## config.mk

```make
export PLATFORM = ihp-sg13g2
export DESIGN_NAME = id_ex_stage
export DESIGN_NICKNAME = d
export VERILOG_FILES = /design/src/rtl/id_ex_stage.sv
export SDC_FILE = /design/constraint.sdc
export NUM_CORES = 1
export LEC_CHECK = 0
export BUFFER_PORTS_ARGS = -buffer_cell sg13g2_buf_1
export CAP_MARGIN = 5
export CELL_PAD_IN_SITES_DETAIL_PLACEMENT = 1
export CELL_PAD_IN_SITES_GLOBAL_PLACEMENT = 1
export CORE_MARGIN = 25
export CORE_UTILIZATION = 39
export CTS_CLUSTER_SIZE = 5
export DETAILED_ROUTE_END_ITERATION = 12
export PLACE_DENSITY = 0.85
export SETUP_SLACK_MARGIN = 0.15
export SLEW_MARGIN = 10
export SYNTH_ARGS = -nofsm -noshare
export SYNTH_HDL_FRONTEND = slang
export SYNTH_SLANG_ARGS = --single-unit
```

## constraint.sdc

```tcl
create_clock -name clk -period 2.9 [get_ports clk]
set_input_delay 0.58 -clock clk [delete_from_list [all_inputs] [get_ports clk]]
set_output_delay 0.58 -clock clk [all_outputs]
set_load 0.02 [all_outputs]
```

## src/rtl/id_ex_stage.sv

```systemverilog
// ID/EX pipeline register with load-use hazard detection, bubble insertion
// and a saturating count of inserted hazard bubbles.
module id_ex_stage #(
  parameter int DW = 32,
  parameter int CW = 8
) (
  input  logic          clk,
  input  logic          rst,
  input  logic [1:0]    ctlwb_in,
  input  logic [2:0]    ctlm_in,
  input  logic [3:0]    ctlex_in,
  input  logic [DW-1:0] npc_in,
  input  logic [DW-1:0] rdata1_in,
  input  logic [DW-1:0] rdata2_in,
  input  logic [DW-1:0] signext_in,
  input  logic [4:0]    rt_in,
  input  logic [4:0]    rd_in,
  input  logic [4:0]    ifid_rs,
  input  logic [4:0]    ifid_rt,
  input  logic          flush,
  output logic [1:0]    wb_out,
  output logic [2:0]    m_out,
  output logic [3:0]    ex_out,
  output logic [DW-1:0] npc_out,
  output logic [DW-1:0] rdata1_out,
  output logic [DW-1:0] rdata2_out,
  output logic [DW-1:0] signext_out,
  output logic [4:0]    rt_out,
  output logic [4:0]    rd_out,
  output logic          valid_out,
  output logic          stall_out,
  output logic [CW-1:0] stall_count
);

  localparam logic [CW-1:0] CNT_MAX = '1;

  // Initialisers give a zero power-up state in simulation; rst clears them in hardware.
  logic [1:0]    wb_q      = '0;
  logic [2:0]    m_q       = '0;
  logic [3:0]    ex_q      = '0;
  logic [DW-1:0] npc_q     = '0;
  logic [DW-1:0] rdata1_q  = '0;
  logic [DW-1:0] rdata2_q  = '0;
  logic [DW-1:0] signext_q = '0;
  logic [4:0]    rt_q      = '0;
  logic [4:0]    rd_q      = '0;
  logic          valid_q   = 1'b0;
  logic [CW-1:0] count_q   = '0;
  logic          hazard;

  // A load in EX whose destination is read by the instruction in IF/ID.
  assign hazard = valid_q & m_q[1] & (rt_q != 5'd0) &
                  ((rt_q == ifid_rs) | (rt_q == ifid_rt));

  always_ff @(posedge clk) begin
    if (rst) begin
      wb_q      <= '0;
      m_q       <= '0;
      ex_q      <= '0;
      npc_q     <= '0;
      rdata1_q  <= '0;
      rdata2_q  <= '0;
      signext_q <= '0;
      rt_q      <= '0;
      rd_q      <= '0;
      valid_q   <= 1'b0;
      count_q   <= '0;
    end else begin
      npc_q     <= npc_in;
      rdata1_q  <= rdata1_in;
      rdata2_q  <= rdata2_in;
      signext_q <= signext_in;
      rt_q      <= rt_in;
      rd_q      <= rd_in;
      if (flush || hazard) begin
        wb_q    <= '0;
        m_q     <= '0;
        ex_q    <= '0;
        valid_q <= 1'b0;
      end else begin
        wb_q    <= ctlwb_in;
        m_q     <= ctlm_in;
        ex_q    <= ctlex_in;
        valid_q <= 1'b1;
      end
      // A flush already squashes the slot, so only pure hazard bubbles are counted.
      if (hazard && !flush && (count_q != CNT_MAX)) begin
        count_q <= count_q + 1'b1;
      end
    end
  end

  assign wb_out      = wb_q;
  assign m_out       = m_q;
  assign ex_out      = ex_q;
  assign npc_out     = npc_q;
  assign rdata1_out  = rdata1_q;
  assign rdata2_out  = rdata2_q;
  assign signext_out = signext_q;
  assign rt_out      = rt_q;
  assign rd_out      = rd_q;
  assign valid_out   = valid_q;
  assign stall_out   = hazard;
  assign stall_count = count_q;

endmodule

```

==> impl_metrics.yaml, run 1 <==
finish:
  layout_commonest_cell: "buf_1"
  diodes: 0
  fin_nets: 1089
  layout_common_cells: "buf_1 (346), dfrbpq_1 (156), tiehi (156), nor2b_1 (140), buf_8 (33)"
  syn2layout_area_growth_pct: 50.1
  fillers: 1592
  layout-drive-gt1-share_pct: 5.91
  seq_area_sq_mm: 0.00764
  postLayoutCellArea_sq_mm: 0.0149
  fin_util_pct: 60.5
  multiInputGateArea_sq_mm: 0.00203
global_route:
  grt_pass1_wl_microns: 41400
  overflow: 0
  antenna_found_initial: 0
  grt_max_degree: 17
  gr-usage-all-layers_pct: 8.91
  grt_pass1_vias: 4454
routing:
  antenna_left: 0
  via_per_inst: 4.58
  via_count: 4266
  drtIter0Drc: 182
  drc_errors: 0
  drtPass1Iterations: 4
  wl_per_cell_microns: 31.9
  finalWirelength_microns: 29700
synthesis:
  synth_cell_type_count: 25
  synth_seq_cells: 156
  yosysTopAreaCellShare_pct: 76.9
  synthCells: 398
  ys_warn_count: 1
  syn-cell-area_sq_mm: 0.00993
  synth_area_per_cell_sq_um: 25.0
  synth_ff_type: "dfrbpq_1"
  synth.area.top_cells: "dfrbpq_1 (77%), nor2b_1 (13%), xor2_1 (1.5%), buf_1 (1.2%), nor2_1 (1.1%)"
  synth.yosys.seq_area_share_pct: 76.9
  yosysTopAreaCell: "dfrbpq_1"
sta:
  tightest_slew_ns: 0.218
  timing.fmax_mhz: 538
  drv_fanout: 1
  slew_headroom_pct: 91.3
  skew_ns: 0.00502
  drv_slew: 0
  hold_ws_ns: 0.352
  post-route-min-period_ns: 1.86
  rsz0062_at_grt: "no"
  setup_violations: 0
  setup_tns_ns: 0
  timing.final.crit_share_pct: 64.0
  hold_violations: 0
critical_path:
  cp-endpoint: "stall_out"
  arrival_ns: 1.28
  worstPathRequired_ns: 2.32
  crit_start: "ifid_rt[3]"
  reg2reg_slack_ns: 1.55
  cp_max_fo: 3
  endpoint_kind: "output port"
  start_kind: "input port"
  rr_endpoint: "stall_count[5]$_SDFFE_PP0P_"
  rr_worst_depth: 7
  path_class: "in2out"
  reg2reg_from: "rt_out[3]$_SDFF_PP0_"
placed_design:
  port_buffers: 316
  dp_hpwl_microns: 22900
  gp_congestion: 0.606
  dpl_cell_area_sq_mm: 0.0134
die:
  rows: 41
  core_area_sq_mm: 0.0246
  die_h_microns: 210
  start_util_pct: 40.3
  die_x_microns: 210
  io_pins: 317
  taps: 0
  die-area_sq_mm: 0.0439
cts:
  htree_levels: 5
  clk_pin_slew_worst_paths_ns: 0.03
  cts_tree: "built"
  cts_buffers: 49
  ctsResizeCount: 0
  cts_root_buffer: "buf_8"
  ctsHoldBuffers: 0
  clk_path_buf_depth: 3
  cts.sinks: 156
  worstSkewPairLatency_ns: 0.37
  postCtsSetupRepairBufs: 0
outcome:
  violations: "max-fanout violations"
  status: "complete, but fails checks"
worst_hold_path:
  hold_path_class: "in2reg"
  min_from: "rdata2_in[26]"
run:
  max_cap_viol_count: 0
power_and_ir_drop:
  ir_drop_uv: 2470
  p_leak_nw: 607
  power_density_mw_per_mm2: 382
==> sequential cells by signal (all words and copies together), names as in the netlist <==
name	flops
stall_count	8
wb_out	2
npc_out	32
signext_out	32
rdata2_out	32
ex_out	4
rt_out	5
rd_out	5
valid_out	1
m_out	3
rdata1_out	32
==> final cells by class <==
type | count | share of cell area (%)
inverters | 12 | 0.438
multi-input cells | 208 | 13.6
clock inverters | 4 | 0.146
flip-flops and latches | 156 | 51.3
clock buffers | 49 | 10.1
tie cells | 156 | 7.59
repair buffers | 346 | 16.8
==> cells by family after synthesis <==
kind of cell	synth area share [%]
AND/OR/NAND/NOR	17.0
buffers and inverters	2.52
flip-flops	76.9
multiplexers	0.365
AO/OA/AOI/OAI	1.61
XOR/XNOR	1.46
other	0.0731
==> power breakdown <==
part           switching [W]  internal, W
clock               0.000721      0.00164
sequential         0.0000189      0.00301
combinational       0.000185     0.000116
total               0.000924      0.00477
==> cells in the mapped netlist, types with 2 or more instances <==
cell type  count
buf_1         17
nand4_1        5
dfrbpq_1     156
nand2_1        2
o21ai_1        7
nor2b_1      140
mux2_1         2
xor2_1        10
or4_1          4
nor3_1         3
a21oi_1        3
nor2_1        15
a21oi_2        4
inv_1         12
buf_4          2
or3_1          7
==> stage by stage <==
stage | instances | setup slack [ns] | total power (W)
6_report | 931 | 1.04 | 0.00569
3_5_place_dp | 878 | 1.03 | 0.00334
2_1_floorplan | 553 | 1.14 | 0.00321
3_3_place_gp | 878 | 1.04 | 0.00333
5_1_grt | 931 | 0.952 | 0.00585
4_1_cts | 931 | 1.02 | 0.00572
==> worst min-delay path by stage <==
| stage | slack (ns) | depth (start not counted) | end |
|---|---|---|---|
| after floorplan | 0.35 | 2 | stall_count[7]$_SDFFE_PP0P_ |
| after CTS | 0.33 | 2 | npc_out[14]$_SDFF_PP0_ |
| after global routing | 0.32 | 2 | npc_out[7]$_SDFF_PP0_ |
| after global placement | 0.31 | 2 | stall_count[7]$_SDFFE_PP0P_ |
| final | 0.35 | 2 | rdata2_out[26]$_SDFF_PP0_ |
| after detailed placement | 0.32 | 2 | stall_count[7]$_SDFFE_PP0P_ |
==> per-layer routing <==
metal | global-route usage, % | routed length, microns
Metal4 | 0.186 | 682
Metal5 | 0 | 2
Metal2 | 23.0 | 16300
Metal3 | 13.5 | 12700
==> worst max-delay path, cell delays in order <==
cell and delay (ns):
buf_1 0.06, xor2_1 0.10, nor3_1 0.12, a22oi_1 0.17
nor2_1 0.08, buf_1 0.15
Power figures use the tool's default switching activity.
==> run 2, diff against run 1 <==
- CORE_UTILIZATION: 39 -> 36
- PLACE_DENSITY: 0.85 -> 0.79
- clock period: 2.9 -> 1.9 ns (I/O delays scaled with it)
==> impl_metrics.yaml, run 2 (synthesis results as in run 1) <==
outcome:
  status: "complete, but fails checks"
  violations: "max-fanout violations"
global_route:
  grtUsagemetal2_pct: 19.4
  grtUsagemetal4_pct: 0.00923
  grt-busiest-layer: "Metal2"
  grt_max_degree: 17
  antenna_found_initial: 0
  metal3_usage_pct: 13.4
  overflow: 0
  grt_pass1_wl_microns: 40100
  grt_pass1_vias: 4506
  gr-usage-all-layers_pct: 8.04
finish:
  layout-drive-gt1-share_pct: 6.20
  syn2layout_area_growth_pct: 50.7
  diodes: 0
  fillers: 1744
  layout_commonest_cell: "buf_1"
  layout_common_cells: "buf_1 (348), dfrbpq_1 (156), tiehi (156), nor2b_1 (140), buf_8 (34)"
  fin_nets: 1094
sta:
  hold_violations: 0
  timing.fmax_mhz: 608
  setup_violations: 0
  timing.final.crit_share_pct: 86.5
  slew_headroom_pct: 89.6
  fin_ws_ns: 0.256
  drv_fanout: 1
  hold_ws_ns: 0.151
  post-route-min-period_ns: 1.64
  drv_slew: 0
  setup_tns_ns: 0
  tightest_slew_ns: 0.260
  skew_ns: 0.00592
  rsz0062_at_grt: "no"
cts:
  ctsHoldBuffers: 0
  htree_levels: 5
  worstSkewPairLatency_ns: 0.37
  cts_root_buffer: "buf_8"
  cts_buffers: 49
  clk_path_buf_depth: 3
  cts.sinks: 156
  cts_tree: "built"
  clk_pin_slew_worst_paths_ns: 0.03
  ctsResizeCount: 0
  postCtsSetupRepairBufs: 0
routing:
  antenna_left: 0
  drtPass1Iterations: 4
  drtIter0Drc: 115
  via_count: 4056
  drc_errors: 0
  via_per_inst: 4.33
  finalWirelength_microns: 28400
  wl_per_cell_microns: 30.3
placed_design:
  port_buffers: 316
  dp_hpwl_microns: 23200
  gp_congestion: 0.603
  dp_slack_ns: 0.296
die:
  die-area_sq_mm: 0.0467
  io_pins: 317
  taps: 0
  start_util_pct: 36.9
  rows: 43
  core_area_sq_mm: 0.0269
  die_h_microns: 216
  die_x_microns: 216
power_and_ir_drop:
  clkPwrFrac_pct: 41.4
  p_int_w: 0.00728
  power_density_mw_per_mm2: 580
  switching_share_pct: 16.1
  p_switching_w: 0.00140
  power_frac_comb_pct: 5.3
  p_leak_nw: 749
  sequentialPowerShare_pct: 53.3
  ir_drop_uv: 6730
critical_path:
  cp_max_fo: 4
  reg2reg_slack_ns: 0.45
  endpoint_kind: "output port"
  path_class: "reg2out"
  rr_worst_depth: 9
  worstPathRequired_ns: 1.52
  reg2reg_from: "rt_out[3]$_SDFF_PP0_"
  rr_endpoint: "stall_count[0]$_SDFFE_PP0P_"
  start_kind: "flop"
  arrival_ns: 1.26
worst_hold_path:
  hold_path_class: "in2reg"
  whs_endpoint: "signext_out[19]$_SDFF_PP0_"
  hold_path_depth: 2
  min_from: "signext_in[19]"
run:
  max_cap_viol_count: 0
-- run 2: cell count changes in the layout (fill, tap and decap cells not counted) --
cell | previous run | this run
buf_2 | 0 | 1
buf_4 | 0 | 1
buf_8 | 33 | 34
buf_1 | 346 | 348
-- run 2: metal layers --
metal   share of wire (%)  wire, microns
Metal2                 53          15100
Metal3                 47          13200
Metal4              0.063             18
Metal5                  0              0
-- run 2: worst max-delay path, cell delays in order, from the launching register on --
cell	delay [ns]
dfrbpq_1	0.22
or4_1	0.23
o21ai_1	0.23
nor2_1	0.08
buf_1	0.13
-- run 2: power groups by stage --
stage                     Combinational (W)  Clock, W  Sequential (W)
after floorplan                    0.000150         0         0.00474
after global placement             0.000449         0         0.00465
after detailed placement           0.000455         0         0.00466
after CTS                          0.000461   0.00365         0.00462
after global routing               0.000507   0.00380         0.00463
final                              0.000460   0.00359         0.00462
-- run 2: worst max-delay path by stage --
stage / startpoint / endpoint / cells past startpoint / slack (ns)
after floorplan: ifid_rt[1] / stall_out / 6 / 0.54
after global placement: ifid_rt[1] / stall_count[0]$_SDFFE_PP0P_ / 8 / 0.34
after detailed placement: ifid_rt[3] / stall_count[0]$_SDFFE_PP0P_ / 8 / 0.30
after CTS: rt_out[1]$_SDFF_PP0_ / stall_out / 5 / 0.22
after global routing: rt_out[3]$_SDFF_PP0_ / stall_out / 4 / 0.16
final: rt_out[0]$_SDFF_PP0_ / stall_out / 4 / 0.26
-- run 2: final cells by class --
class                   count  area (sq um)  area share (%)
flip-flops and latches    156          7640            51.0
repair buffers            351          2570            17.2
multi-input cells         208          2030            13.6
clock buffers              49          1500            10.0
tie cells                 156          1130            7.56
inverters                  12          65.3           0.436
clock inverters             4          21.8           0.145
-- run 2: stage by stage --
step / instances / area, sq um / util [%] / power [W]
2_1_floorplan: 553 / 11100 / - / 0.00490
3_5_place_dp: 881 / 13400 / 49.9 / 0.00511
6_report: 936 / 15000 / 55.6 / 0.00868
5_1_grt: 936 / 15000 / 55.6 / 0.00894
3_3_place_gp: 881 / 13400 / 49.9 / 0.00510
4_1_cts: 934 / 14900 / 55.5 / 0.00874
==> run 3, diff against run 2 <==
- ABC_AREA: not set -> 1
==> impl_metrics.yaml, run 3 <==
sta:
  hold_ws_ns: 0.158
  skew_ns: 0.00655
  rsz0062_at_grt: "no"
  tightest_slew_ns: 0.266
  slew_headroom_pct: 89.4
  timing.fmax_mhz: 621
  timing.final.crit_share_pct: 84.7
  fin_ws_ns: 0.290
  hold_violations: 0
  drv_slew: 0
  setup_tns_ns: 0
  post-route-min-period_ns: 1.61
  drv_fanout: 1
  setup_violations: 0
routing:
  drtIter0Drc: 126
  via_count: 4038
  wl_per_cell_microns: 29.7
  via_per_inst: 4.29
  finalWirelength_microns: 27900
  drtPass1Iterations: 4
  drc_errors: 0
  antenna_left: 0
global_route:
  grt_pass1_wl_microns: 39800
  gr-usage-all-layers_pct: 7.97
  overflow: 0
  grt_pass1_vias: 4633
  antenna_found_initial: 0
  grt_max_degree: 17
placed_design:
  dp_slack_ns: 0.439
  port_buffers: 316
  gp_congestion: 0.606
  dp_hpwl_microns: 23800
power_and_ir_drop:
  power_density_mw_per_mm2: 578
  p_total_w: 0.00865
  p_leak_nw: 747
  ir_drop_uv: 4470
run:
  max_cap_viol_count: 0
critical_path:
  cp_max_fo: 6
  worstPathRequired_ns: 1.52
  endpoint_kind: "output port"
  arrival_ns: 1.23
  start_kind: "flop"
  path_class: "reg2out"
finish:
  diodes: 0
  layout-drive-gt1-share_pct: 6.38
  syn2layout_area_growth_pct: 50.7
  layout_common_cells: "buf_1 (345), dfrbpq_1 (156), tiehi (156), nor2b_1 (151), buf_8 (33)"
  fin_nets: 1099
  fillers: 1783
  layout_commonest_cell: "buf_1"
synthesis:
  yosysMostFrequentCell: "dfrbpq_1"
  synth.area.top_cells: "dfrbpq_1 (77%), nor2b_1 (14%), xnor2_1 (1.6%), nand2_1 (1.5%), buf_1 (1.2%)"
  syn-cell-area_sq_mm: 0.00993
  yosys.area_share.simple_pct: 18.0
  synth-compound-area-share_pct: 1.15
  synth_xor_xnor_area_share_pct: 2.19
  synth_comb_area_leader: "simple AND/OR/NAND/NOR gates"
  ys_warn_count: 1
  synth_ff_type: "dfrbpq_1"
  yosysTopAreaCellShare_pct: 77.0
  synth_cell_type_count: 19
  synth.yosys.seq_area_share_pct: 77.0
  synthMuxAreaShare_pct: 0
  synthCells: 405
  synth_area_per_cell_sq_um: 24.5
  synth_seq_cells: 156
  yosysTopAreaCell: "dfrbpq_1"
  synth_common_cells: "dfrbpq_1 (156), nor2b_1 (151), nand2_1 (20)"
worst_hold_path:
  hold_path_class: "in2reg"
cts:
  clk_pin_slew_worst_paths_ns: 0.03
  htree_levels: 5
  cts_buffers: 49
  cts_root_buffer: "buf_8"
  ctsHoldBuffers: 0
  cts_tree: "built"
  ctsResizeCount: 0
  worstSkewPairLatency_ns: 0.37
  cts.sinks: 156
  postCtsSetupRepairBufs: 0
  clk_path_buf_depth: 3
die:
  rows: 43
  io_pins: 317
  core_area_sq_mm: 0.0269
  die_h_microns: 216
  die-area_sq_mm: 0.0467
  die_x_microns: 216
  start_util_pct: 36.9
  taps: 0
outcome:
  status: "complete, but fails checks"
  violations: "max-fanout violations"
run 3: final timing paths:
| check | start | cells past startpoint | slack, ns | end |
|---|---|---|---|---|
| worst min-delay path | npc_in[14] | 2 | 0.16 | npc_out[14]$_SDFF_PP0_ |
| worst max register to register | stall_count[0]$_SDFFE_PP0P_ | 8 | 0.49 | stall_count[4]$_SDFFE_PP0P_ |
| worst max-delay path | rt_out[3]$_SDFF_PP0_ | 6 | 0.29 | stall_out |
| worst min register to register | stall_count[2]$_SDFFE_PP0P_ | 2 | 0.35 | stall_count[2]$_SDFFE_PP0P_ |
run 3: power breakdown:
part	internal, W	switching [W]
logic	0.000183	0.000274
clock network	0.00250	0.00107
registers	0.00460	0.0000262
total	0.00728	0.00137
run 3: area by class of cell:
| class | instances | area (sq um) | share of cell area, % |
|---|---|---|---|
| sequential | 156 | 7640 | 51.1 |
| timing repair buffer | 345 | 2500 | 16.7 |
| multi-input combinational | 225 | 2120 | 14.2 |
| clock buffer | 49 | 1500 | 10.1 |
| tie | 156 | 1130 | 7.57 |
| inverter | 6 | 32.7 | 0.218 |
| clock inverter | 4 | 21.8 | 0.146 |
run 3: cell families (layout without fill, tap and decap cells):
logic type | after synthesis | after routing
XOR/XNOR | 15 | 15
other | 1 | 156
flip-flops | 156 | 156
AND/OR/NAND/NOR | 201 | 201
AO/OA/AOI/OAI | 9 | 9
buffers and inverters | 23 | 404
run 3: routing by layer:
layer	up-vias	global-route usage, %	wire length, microns	part of all wire, %
Metal5	-	0	0	0
Metal4	0	0	139	0.50
Metal3	27	13.5	13200	47
Metal2	1703	18.9	14600	52
Metal1	2308	-	-	-
run 3: stage by stage:
stage | utilization (%) | instances | area, sq um
after floorplan | - | 560 | 11100
after global placement | 49.9 | 888 | 13400
after detailed placement | 49.9 | 888 | 13400
after CTS | 55.6 | 941 | 15000
after global routing | 55.6 | 941 | 15000
final | 55.6 | 941 | 15000
run 3: worst max-delay path, cell delays in order (launching register included):
cell and delay [ns]:
dfrbpq_1 0.26, xnor2_1 0.14, nand3_1 0.10, nor2b_1 0.07
nor2_1 0.06, nor2b_2 0.07, buf_1 0.16
